### src/rtl/programmable_clock_divider.sv
// Multi-channel programmable clock divider: each channel produces a 50%-duty
// divided clock of period 2*half plus a one-cycle tick on every rising edge.
module programmable_clock_divider #(
  parameter int unsigned COUNT_WIDTH  = 21,
  parameter int unsigned NUM_CH       = 2,
  parameter int unsigned DEFAULT_HALF = 50000
) (
  input  logic                          clock50,
  input  logic                          reset,
  input  logic                          enable,
  input  logic [NUM_CH-1:0]             load_mask,
  input  logic [NUM_CH*COUNT_WIDTH-1:0] half_period_in,
  output logic [NUM_CH-1:0]             clock_out,
  output logic [NUM_CH-1:0]             tick
);

  localparam int unsigned CW = COUNT_WIDTH;
  localparam logic [CW-1:0] HALF_RST = CW'(DEFAULT_HALF);

  for (genvar c = 0; c < NUM_CH; c++) begin : g_ch
    logic [CW-1:0] half_q;
    logic [CW-1:0] cnt_q;
    logic          clk_q;
    logic          tick_q;
    logic          stopped_c;
    logic          at_term_c;

    // '>=' keeps the counter bounded even if it somehow sits above half-1
    assign stopped_c = (half_q == '0);
    assign at_term_c = !stopped_c && (cnt_q >= half_q - CW'(1));

    // Priority: reset, then load (phase-align), then freeze, then count
    always_ff @(posedge clock50) begin
      if (reset) begin
        half_q <= HALF_RST;
        cnt_q  <= '0;
        clk_q  <= 1'b0;
        tick_q <= 1'b0;
      end else if (load_mask[c]) begin
        half_q <= half_period_in[c*CW +: CW];
        cnt_q  <= '0;
        clk_q  <= 1'b0;
        tick_q <= 1'b0;
      end else if (!enable) begin
        tick_q <= 1'b0;
      end else if (stopped_c) begin
        cnt_q  <= '0;
        clk_q  <= 1'b0;
        tick_q <= 1'b0;
      end else if (at_term_c) begin
        cnt_q  <= '0;
        clk_q  <= ~clk_q;
        tick_q <= ~clk_q;
      end else begin
        cnt_q  <= cnt_q + CW'(1);
        tick_q <= 1'b0;
      end
    end

    assign clock_out[c] = clk_q;
    assign tick[c]      = tick_q;
  end

endmodule

### config.mk
export PLATFORM = ihp-sg13g2
export DESIGN_NAME = programmable_clock_divider
export DESIGN_NICKNAME = d
export VERILOG_FILES = /design/src/rtl/programmable_clock_divider.sv
export SDC_FILE = /design/constraint.sdc
export NUM_CORES = 1
export LEC_CHECK = 0
export BUFFER_PORTS_ARGS = -buffer_cell sg13g2_buf_4
export CAP_MARGIN = 30
export CELL_PAD_IN_SITES_DETAIL_PLACEMENT = 1
export CELL_PAD_IN_SITES_GLOBAL_PLACEMENT = 2
export CORE_ASPECT_RATIO = 1.25
export CORE_MARGIN = 30
export CORE_UTILIZATION = 40
export CTS_CLUSTER_DIAMETER = 50
export DETAILED_ROUTE_END_ITERATION = 10
export HOLD_SLACK_MARGIN = 0.06
export PLACE_DENSITY = 0.9
export SLEW_MARGIN = 20
export SYNTH_ARGS = -nofsm -noshare
export SYNTH_HDL_FRONTEND = slang
export SYNTH_SLANG_ARGS = --single-unit
### constraint.sdc
create_clock -name clock50 -period 2.77 [get_ports clock50]
set_input_delay 0.1385 -clock clock50 [delete_from_list [all_inputs] [get_ports clock50]]
set_output_delay 0.1385 -clock clock50 [all_outputs]
set_load 0.005 [all_outputs]
; Word-level counts from Yosys, hierarchy flattened
; Index checks and enable logic that the tools add are counted.
[classes]
add_sub_neg = 4
magnitude_cmp = 2
mux = 8
bitwise_logic = 5
n_reduce_logical = 14
[op_table]
columns = cell, n
row1 = 2-to-1 mux 21 bit, 4
row2 = adder 21 x 1 -> 21 bit (second input constant), 2
row3 = greater-or-equal comparator 21 bit, 2
row4 = zero test 21 bit, 2
row5 = subtractor 21 x 1 -> 21 bit (second input constant), 2
row6 = OR reduction 5 bit, 2
row7 = NOT 1 bit, 5
row8 = 2-to-1 mux 1 bit, 4
row9 = AND reduction 2 bit, 2
row10 = nonzero test 2 bit, 2
row11 = OR reduction 2 bit, 2
row12 = logical AND 1 bit, 2
row13 = zero test 1 bit, 2
[word_totals]
ff_bits = 88
input_bits = 47
out_inout_bits = 4
wordCells = 41

; Logic depth before layout (Yosys ltp)
; Gate-level depths: netlist (run 1).
[logic_depth]
ltp_word = 5
mapped_depth = 16
depth_no_buf = 11

; Worst setup path before layout (run 1)
; Ideal clock, no wire load.
[synth_timing]
path_kind = register to register
start = reg g_ch[1].half_q[1]
end = reg g_ch[1].cnt_q[17]
setup_ns = 0.120
arrival_time_ns = 1.857
required_ns = 2.650
path_slack_ns = 0.793
path_stages_with_launch = 15
path_buffers = 3
synth_period_minus_slack_ns = 1.977
path_cell_list = dfrbpq_1 -> buf_16 -> or4_1 -> buf_4 -> nor4_2 -> nor2b_1 -> xnor2_1 -> o21ai_1 -> nor4_1 -> o21ai_1 -> a221oi_1 -> nor3_2 -> o21ai_1 -> buf_8 -> nor2_2
[synth_between]
elab_chain_len = 5
word_cells_on_any_way = 7
cone_classes = 1 x add/sub / 1 x order compare / 2 x mux / 3 x reduce/logical
[synth_rtl]
columns = element, line
row1 = "start, declared", 21  ; logic [CW-1:0] half_q;
row2 = "start signal, assigned", 40  ; half_q <= half_period_in[c*CW +: CW];
row3 = subtractor 21 x 1 -> 21 bit or zero test 21 bit (tied branches), "30, 29"
row4 = greater-or-equal comparator 21 bit or zero test 1 bit (tied branches), 30  ; assign at_term_c = !stopped_c && (cnt_q >= half_q - CW'(1));
row5 = logical AND 1 bit, 30
row6 = 2-to-1 mux 21 bit, 50  ; end else if (at_term_c) begin
row7 = 2-to-1 mux 21 bit (*), 46  ; end else if (stopped_c) begin
row8 = "end signal, assigned", 55  ; cnt_q <= cnt_q + CW'(1);
row9 = "end, declared", 22  ; logic [CW-1:0] cnt_q;
; Mark *: on every way between the ends. The rest lies on a longest branch, timed or not.
; A chain may end at the register's enable or synchronous reset.

; Final worst setup path (run 1)
[layout_timing]
start = reg g_ch[1].half_q[1]
end = reg g_ch[1].cnt_q[8]
; The elaborated chain is that of the path after synthesis.

==> flow_summary.json, run 1 <==
{
  "status": "finished with violations",
  "violations": "max-fanout violations",
  "synth.distinct_cells": 35,
  "cts_buffers": 17,
  "die_h_um": 245,
  "grt_pass1_vias": 5479,
  "n_fill_cell": 1894,
  "period_needed_ns": 2.44,
  "die_x_um": 208,
  "final_cell_area_mm2": 0.0131,
  "required_ns": 2.94,
  "dr.pass1.iters": 4,
  "htree_num_levels": 4,
  "drt_iter0_drc": 222,
  "reg2reg_slack_ns": 0.33,
  "detail_route.vias_per_cell": 5.64,
  "placed_cells": 851,
  "clock_latency_ns": 0.30,
  "min_from": "load_mask[1]",
  "seqPwrFrac_pct": 53.7,
  "p_clk_share_pct": 38.8,
  "swShare_pct": 17.0,
  "ir_drop_mv": 4.36,
  "hold_end": "g_ch[1].clk_q",
  "dp_hpwl_um": 17000,
  "holdCritPathClass": "input pin to register",
  "n_antenna_cell": 0,
  "syn-mean-instance-area_um2": 14.5,
  "stdcell_count": 911,
  "hold_depth": 3,
  "critPathCaptureType": "register",
  "taps": 0,
  "areaGrowthSynthToFinish_pct": 19.7,
  "place_area_mm2": 0.0117,
  "tritoncts": "done",
  "vias": 5141,
  "floorplan.initialDensity_pct": 40.8,
  "synth.largest_area_cell": "dfrbpq_1",
  "yosysWarnings": 1,
  "drcViolationCount": 0,
  "critical_path_class": "register to register",
  "internal_power_uw": 2750,
  "path_clk_slew_ns": 0.03,
  "drv_fanout": 1,
  "skew_ns": 0.0105,
  "post_drt_wl_per_cell_um": 23.5,
  "top_level_ports": 51,
  "wirelength_um": 21500,
  "drive_above_1_share_pct": 10.8,
  "synth_area_mm2": 0.0109,
  "maxSlewHeadroom_pct": 87.5,
  "synth_top_area_share_pct": 39.5,
  "crit_fanout": 8,
  "ys_ff_latch": 88,
  "leakage_uw": 0.834,
  "setup_tns_ns": 0,
  "start_kind": "register",
  "design.die.area_mm2": 0.0508,
  "grt_usage_pct": 5.91,
  "grt_pass1_wl_um": 35000,
  "clock_sinks": 88,
  "r2r.worst_path.cells": 14,
  "maxCapViolations": 0,
  "drv_slew": 0,
  "synth-main-ff-cell": "dfrbpq_1",
  "core_area_mm2": 0.0267,
  "power.density_mw_per_mm2": 253,
  "max_freq_mhz": 410,
  "pwr-share-comb_pct": 7.5,
  "p_sw_uw": 563,
  "final_hold_viol_count": 0,
  "clockBufferDepth": 2,
  "rows": 48,
  "period_share_pct": 88.0,
  "cts_root_buf": "buf_8",
  "drtAntennaViolNets": 0,
  "rsz0062_at_grt": "no",
  "critPathLaunch": "g_ch[1].half_q[1]",
  "setup-violations-final": 0,
  "place.port_buffers": 50,
  "antenna_found_initial": 0,
  "timing.hold.ws_ns": 0.0927,
  "grt_max_degree": 17,
  "grt-ovfl-total": 0,
  "yosysSeqAreaShare_pct": 39.5,
  "arrival_ns": 2.61,
  "fin_nets": 952,
  "syn_inst": 754,
  "reg2reg_to": "g_ch[1].cnt_q[8]",
  "place_congestion": 0.493,
  "tightestPinTransition_ns": 0.314,
  "synthTopCellsByArea": "dfrbpq_1 39%, xnor2_1 6.1%, a21oi_1 5.1%",
  "rr_startpoint": "g_ch[1].half_q[1]"
}
[flip-flops by register name, summed over array words and instances, names as in the netlist]
register and count:
g_ch.cnt_q 42, g_ch.half_q 42, g_ch.clk_q 2, g_ch.tick_q 2
[Yosys cell counts (all sizes together) (6+ instances only)]
master and count:
nand2 75, nand3b 8, mux2 10, and2 8
buf 67, o21ai 45, nor3 26, nand2b 56
a22oi 14, nor2 76, a21o 6, a221oi 11
xor2 17, dfrbpq 88, nor4 12, xnor2 46
inv 37, or2 23, a21oi 61, nand3 28
nand4 13, nor2b 10
[cell usage in the layout, fill, tap and decap left out, types with 5 or more instances in the layout]
cell           count
dfrbpq_1          88
tiehi             88
nand2_1           75
a21oi_1           61
nand2b_1          56
nor2_1            54
buf_4             51
xnor2_1           46
inv_1             45
o21ai_1           45
dlygate4sd3_1     34
nand3_1           28
buf_1             26
or2_1             23
nor2_2            22
nor3_1            21
xor2_1            17
buf_16            16
a22oi_1           14
nand4_1           13
nor4_1            11
a221oi_1          11
mux2_1            10
nor2b_1           10
and2_1             8
nand3b_1           8
a21o_1             6
nor3_2             5
[per-stage QoR]
stage               power [µW]  setup WS (ns)  utilization, %
floorplan                 1960          0.793               -
global placement          2000          0.397            43.8
detailed placement        2010          0.281            43.8
CTS                       3350          0.255            48.8
global route              3430         0.0408            48.9
finish                    3310          0.332            48.9
[final cells by class]
| class | count | area (µm²) | area share, % |
|---|---|---|---|
| inverter | 37 | 201 | 1.54 |
| timing repair buffer | 112 | 1490 | 11.4 |
| sequential | 88 | 4310 | 33.0 |
| multi-input combinational | 561 | 5630 | 43.1 |
| clock inverter | 8 | 43.5 | 0.333 |
| clock buffer | 17 | 749 | 5.73 |
| tie | 88 | 639 | 4.89 |
[critical path, stage by stage (launching register included)]
cell,delay [ns]
dfrbpq_1,0.23
nor3_2,0.17
and3_1,0.25
nand4_1,0.13
buf_1,0.15
nor2_1,0.14
nor2_1,0.06
o21ai_1,0.12
nand4_1,0.18
a221oi_1,0.21
nor3_2,0.11
o21ai_1,0.12
buf_1,0.13
buf_1,0.24
nor2_2,0.08
[power by group through the flow]
stage | clock, µW | sequential [µW] | combinational [µW]
finish | 1280 | 1780 | 248
global route | 1370 | 1780 | 277
CTS | 1330 | 1780 | 247
detailed placement | 0 | 1800 | 216
global placement | 0 | 1790 | 209
floorplan | 0 | 1770 | 181
[metal layers]
| layer | share of wire (%) | global-route usage [%] | vias up | wire length [µm] |
|---|---|---|---|---|
| Metal1 | - | - | 2807 | - |
| Metal2 | 61 | 16.3 | 2269 | 13200 |
| Metal3 | 37 | 8.24 | 65 | 7910 |
| Metal4 | 1.8 | 0 | 0 | 388 |
| Metal5 | 0 | 0 | - | 0 |
[how the worst max path moves through the flow]
stage               cells past startpoint                 to  slack [ns]
finish                                 14   g_ch[1].cnt_q[8]        0.33
global route                           12   g_ch[0].cnt_q[7]        0.04
CTS                                    13   g_ch[1].cnt_q[5]        0.26
detailed placement                     13   g_ch[1].cnt_q[2]        0.28
global placement                       13   g_ch[1].cnt_q[1]        0.40
floorplan                              14  g_ch[1].cnt_q[17]        0.79
[timing repair]
item                                    CTS  global route
hold buffers                             34             0
gates resized for setup                   0             0
endpoints found under the setup margin    0             4
setup buffers                             0             1
endpoints found under the hold margin    31             0
[cell families after synthesis]
| family | Yosys count | synth area share (%) |
|---|---|---|
| simple gates | 351 | 29.2 |
| compound gates | 137 | 12.4 |
| buf+inv | 104 | 8.86 |
| flops | 88 | 39.5 |
| xor+xnor | 63 | 8.38 |
| mux | 10 | 1.66 |
| other cells | 1 | 0.0665 |
(Power assumes the default switching activity.)
==> inputs of run 2 (changes only) <==
==> constraint.sdc (replaced) <==
create_clock -name clock50 -period 2.77 [get_ports clock50]
set_input_delay 0.4155 -clock clock50 [delete_from_list [all_inputs] [get_ports clock50]]
set_output_delay 0.4155 -clock clock50 [all_outputs]
set_load 0.005 [all_outputs]
==> run 2 against run 1 <==
The run still ends with max-fanout violations unresolved. Power is 0.76% lower. Worst hold slack better by 0.20 ns. Sequential share of layout area is 1.4 points higher. Count of clock-buffer cells in the layout stayed put. Via count is 0.21% lower. Combinational power is 10% lower. Clock power hardly changed. Flip-flop and latch count stayed put. Final cell count is 3.3% lower. Fmax is 2.3% lower. Non-clock buffer count is 30 lower. Utilization is 2.0 points lower. Critical path type unchanged. Critical endpoint is now g_ch[1].cnt_q[1]. Largest cell class unchanged.
==> flow_summary.json, run 2 (synthesis results as in run 1) <==
{
  "drv_fanout": 1,
  "wl_metal4_um": 283,
  "areaGrowthSynthToFinish_pct": 14.8,
  "final_hold_viol_count": 0,
  "setup_slack_ns": 0.274,
  "start_kind": "register",
  "utilization_pct": 46.9,
  "tightestPinTransition_ns": 0.324,
  "stdcell_count": 881,
  "skew_ns": 0.00957,
  "path_clk_slew_ns": 0.03,
  "p_sw_uw": 561,
  "htree_num_levels": 4,
  "rows": 48,
  "drt_iter0_drc": 246,
  "clock_sinks": 88,
  "dr.pass1.iters": 4,
  "multi_input_comb_area_mm2": 0.00563,
  "max_freq_mhz": 401,
  "drive_above_1_share_pct": 11.1,
  "cts_buffers": 17,
  "core_area_mm2": 0.0267,
  "pwr-share-comb_pct": 6.8,
  "swShare_pct": 17.1,
  "regArea_mm2": 0.00431,
  "die_x_um": 208,
  "ir_drop_mv": 3.61,
  "design.die.area_mm2": 0.0508,
  "critical_path_class": "register to register",
  "ctsResizeCount": 0,
  "grt_pass1_vias": 5322,
  "grt_usage_pct": 5.86,
  "place_congestion": 0.492,
  "holdCritPathClass": "input pin to register",
  "die_h_um": 245,
  "violations": "max-fanout violations",
  "rsz0062_at_grt": "no",
  "placed_cells": 851,
  "top_level_ports": 51,
  "place.port_buffers": 50,
  "routed-wl-metal3_um": 7900,
  "crit_fanout": 8,
  "critPathCaptureType": "register",
  "setup_tns_ns": 0,
  "tritoncts": "done",
  "n_fill_cell": 1915,
  "taps": 0,
  "vias": 5130,
  "fin_nets": 922,
  "cts_root_buf": "buf_8",
  "n_antenna_cell": 0,
  "top_regs": "g_ch.cnt_q x42, g_ch.half_q x42",
  "dp_hpwl_um": 17500,
  "maxSlewHeadroom_pct": 87.1,
  "status": "finished with violations",
  "arrival_ns": 2.68,
  "drcViolationCount": 0,
  "post_drt_wl_per_cell_um": 24.5,
  "period_share_pct": 90.1,
  "seqPwrFrac_pct": 54.2,
  "internal_power_uw": 2730,
  "drv_slew": 0,
  "mostFrequentLayoutCells": "88 x dfrbpq_1, 88 x tiehi, 75 x nand2_1, 61 x a21oi_1, 56 x nand2b_1",
  "setup-violations-final": 0,
  "place_area_mm2": 0.0117,
  "pre_cts_slack_ns": 0.216,
  "hold_depth": 3,
  "final_cell_area_mm2": 0.0125,
  "grt_pass1_wl_um": 34400,
  "r2r.worst_path.cells": 13,
  "required_ns": 2.95,
  "period_needed_ns": 2.50,
  "floorplan.initialDensity_pct": 40.8,
  "maxCapViolations": 0,
  "p_clk_share_pct": 39.1,
  "drtAntennaViolNets": 0,
  "postCtsHoldBufs": 0,
  "power.density_mw_per_mm2": 262,
  "antenna_found_initial": 0,
  "grt-ovfl-total": 0,
  "grt_max_degree": 17,
  "leakage_uw": 0.860,
  "wl_metal2_um": 13400,
  "detail_route.vias_per_cell": 5.82,
  "wirelength_um": 21600,
  "clock_latency_ns": 0.30,
  "clockBufferDepth": 2
}
[run 2: changes by cell type in the layout (fill, tap and decap cells not counted), sizes merged]
cell,previous run,this run
buf,95,99
dlygate4sd3,34,0
[run 2: worst max-delay path, cell delays in order, from the launching register on]
cell      delay [ns]
dfrbpq_1        0.23
nor3_2          0.18
nand4_1         0.32
o21ai_1         0.15
nor2b_1         0.20
a22oi_1         0.09
a221oi_1        0.18
nor3_1          0.08
a221oi_1        0.24
nor3_2          0.11
o21ai_1         0.12
buf_1           0.13
buf_1           0.24
nor2_2          0.08
[run 2: power by group through the flow]
stage	registers [µW]	logic (µW)	clock network, µW
after floorplan	1770	181	0
after global placement	1790	209	0
after detailed placement	1800	217	0
after CTS	1780	219	1310
after global routing	1790	248	1360
final	1780	222	1280
[run 2: metal layers]
layer   share of wire, %  GRT usage [%]
Metal2                62           16.6
Metal3                37           7.82
Metal4               1.3         0.0437
Metal5                 0              0
[run 2: path summary, 6_finish.rpt]
| path | start | endpoint | slack, ns |
|---|---|---|---|
| max | g_ch[1].half_q[1] | g_ch[1].cnt_q[1] | 0.27 |
| min | half_period_in[26] | g_ch[1].half_q[5] | 0.29 |
| max reg2reg | g_ch[1].half_q[1] | g_ch[1].cnt_q[1] | 0.27 |
| min reg2reg | g_ch[1].half_q[10] | g_ch[1].half_q[10] | 0.31 |
[run 2: area by class of cell]
cell class / count / area share, %
multi-input cells: 561 / 44.9
clock buffers: 17 / 5.98
inverters: 37 / 1.61
flip-flops and latches: 88 / 34.4
tie cells: 88 / 5.09
repair buffers: 82 / 7.67
clock inverters: 8 / 0.347
[run 2: what timing repair did]
action	CTS	global route
endpoints found under the hold margin	0	0
setup buffers	0	5
endpoints found under the setup margin	0	16
[run 2: through the flow]
step | hold slack, ns | total power [µW]
after detailed placement | 0.307 | 2010
after global placement | 0.302 | 2000
final | 0.290 | 3290
after floorplan | 0.287 | 1960
after CTS | 0.267 | 3310
after global routing | 0.256 | 3400
==> inputs of run 3 (changes only) <==
--- a/config.mk
+++ b/config.mk
@@ -16,6 +16,7 @@
 export DETAILED_ROUTE_END_ITERATION = 10
 export HOLD_SLACK_MARGIN = 0.06
 export PLACE_DENSITY = 0.9
+export RECOVER_POWER = 50
 export SLEW_MARGIN = 20
 export SYNTH_ARGS = -nofsm -noshare
 export SYNTH_HDL_FRONTEND = slang
==> run 3 against run 2 <==
The run still ends with max-fanout violations unresolved. Critical endpoint unchanged. Highest routed layer unchanged. Utilization shrank 0.11 points. Count of clock-buffer cells in the layout is the same. Largest power group unchanged. Register-to-register slack is essentially flat.
==> flow_summary.json, run 3 (synthesis results as in run 1) <==
{
  "drive_above_1_share_pct": 10.3,
  "p_sw_uw": 561,
  "seqPwrFrac_pct": 54.2,
  "grt_pass1_vias": 5322,
  "clock_sinks": 88,
  "globalRoutemetal2Util_pct": 16.6,
  "top_level_ports": 51,
  "detail_route.vias_per_cell": 5.82,
  "slowest_delay_ns": 0.32,
  "critPathCaptureType": "register",
  "internal_power_uw": 2720,
  "postCtsHoldBufs": 0,
  "drtAntennaViolNets": 0,
  "mostFrequentLayoutCells": "88 x dfrbpq_1, 88 x tiehi, 75 x nand2_1, 61 x a21oi_1, 56 x nand2b_1",
  "crit_fanout": 8,
  "grtUsagemetal3_pct": 7.82,
  "setup-violations-final": 0,
  "wl_metal4_um": 304,
  "cts_buffers": 17,
  "critical_path_class": "register to register",
  "cts_root_buf": "buf_8",
  "maxSlewHeadroom_pct": 87.0,
  "min_from": "half_period_in[11]",
  "rr_startpoint": "g_ch[1].half_q[1]",
  "rows": 48,
  "p_clk_share_pct": 39.1,
  "grt-ovfl-total": 0,
  "grt_usage_pct": 5.86,
  "htree_num_levels": 4,
  "period_needed_ns": 2.49,
  "wirelength_um": 21600,
  "leakage_uw": 0.861,
  "floorplan.initialDensity_pct": 40.8,
  "power.density_mw_per_mm2": 263,
  "required_ns": 2.95,
  "drcViolationCount": 0,
  "path_clk_slew_ns": 0.03,
  "arrival_ns": 2.67,
  "setup_slack_ns": 0.278,
  "drt_iter0_drc": 242,
  "dr.pass1.iters": 4,
  "routed-wl-metal3_um": 7900,
  "start_kind": "register",
  "status": "finished with violations",
  "antenna_found_initial": 0,
  "final_cell_area_mm2": 0.0125,
  "post_drt_wl_per_cell_um": 24.5,
  "drv_slew": 0,
  "setup_tns_ns": 0,
  "n_fill_cell": 1917,
  "wl_metal2_um": 13400,
  "ctsResizeCount": 0,
  "crit_slowest_cell": "nand4_1",
  "n_antenna_cell": 0,
  "ir_drop_mv": 3.60,
  "core_area_mm2": 0.0267,
  "clock_latency_ns": 0.30,
  "die_x_um": 208,
  "tritoncts": "done",
  "clockBufferDepth": 2,
  "place_congestion": 0.492,
  "tightestPinTransition_ns": 0.325,
  "grt_pass1_wl_um": 34400,
  "areaGrowthSynthToFinish_pct": 14.6,
  "top_regs": "g_ch.cnt_q x42, g_ch.half_q x42",
  "die_h_um": 245,
  "rsz0062_at_grt": "no",
  "taps": 0,
  "final_hold_viol_count": 0,
  "place_area_mm2": 0.0117,
  "period_share_pct": 90.0,
  "grt.busiest_layer": "Metal2",
  "dp_hpwl_um": 17500,
  "place.port_buffers": 50,
  "max_freq_mhz": 401,
  "violations": "max-fanout violations",
  "drv_fanout": 1,
  "skew_ns": 0.00900,
  "pwr-share-comb_pct": 6.7,
  "swShare_pct": 17.1,
  "design.die.area_mm2": 0.0508,
  "path_cells": "nor3_2, nand4_1, o21ai_1, nor2b_1, a22oi_1, a221oi_1, nor3_1, a221oi_1, nor3_2, o21ai_1, buf_1, buf_1, nor2_2",
  "vias": 5126,
  "fin_nets": 922,
  "holdCritPathClass": "input pin to register",
  "grt_max_degree": 17,
  "pre_cts_slack_ns": 0.216,
  "critPathLaunch": "g_ch[1].half_q[1]",
  "use_metal4_pct": 0.0437,
  "maxCapViolations": 0
}
==> run 3: cell types whose count changed in the layout (fill, tap and decap cells not counted) <==
cell           delta
buf_4             -7
buf_1             +4
dlygate4sd2_1     +3
==> run 3: power by group through the flow <==
| stage | sequential [µW] | clock [µW] | combinational (µW) |
|---|---|---|---|
| global placement | 1790 | 0 | 209 |
| detailed placement | 1800 | 0 | 217 |
| finish | 1780 | 1280 | 221 |
| CTS | 1780 | 1310 | 219 |
| global route | 1790 | 1360 | 247 |
| floorplan | 1770 | 0 | 181 |
==> run 3: worst max-delay path, delay by kind of cell, from the launching register on <==
| kind | cells | cell delay, ns |
|---|---|---|
| compound gates | 5 | 0.78 |
| buf+inv | 2 | 0.37 |
| flops | 1 | 0.23 |
| simple gates | 6 | 0.97 |
==> run 3: final cells by class <==
type                       instances  area (µm²)  area share (%)
clock inverter                     8        43.5           0.348
clock buffer                      17         749            5.99
timing repair buffer              82         933            7.45
tie                               88         639            5.11
sequential                        88        4310            34.5
inverter                          37         201            1.61
multi-input combinational        561        5630            45.0
==> run 3: metrics by stage <==
stage	util, %	instances	total power, µW	hold slack [ns]
after global placement	43.8	851	2000	0.302
after detailed placement	43.8	851	2010	0.307
after floorplan	-	841	1960	0.287
after global routing	46.8	881	3400	0.256
final	46.8	881	3290	0.290
after CTS	46.8	876	3310	0.267
==> run 3: repair_timing <==
action | 4_1_cts | 5_1_grt
hold endpoints to repair | 0 | 0
setup endpoints to repair | 0 | 16
setup buffers | 0 | 5
==> run 3: worst paths after layout <==
kind	slack [ns]	end	cells after the start
setup / recovery	0.28	g_ch[1].cnt_q[1]	13
hold / removal	0.29	g_ch[0].half_q[11]	3
setup reg to reg	0.28	g_ch[1].cnt_q[1]	13
hold reg to reg	0.31	g_ch[1].half_q[10]	2
==> run 3: per-layer routing <==
layer   vias to the layer above  share of wire, %
Metal3                       60                37
Metal5                        -                 0
Metal2                     2319                62
Metal4                        0               1.4
Metal1                     2747                 -
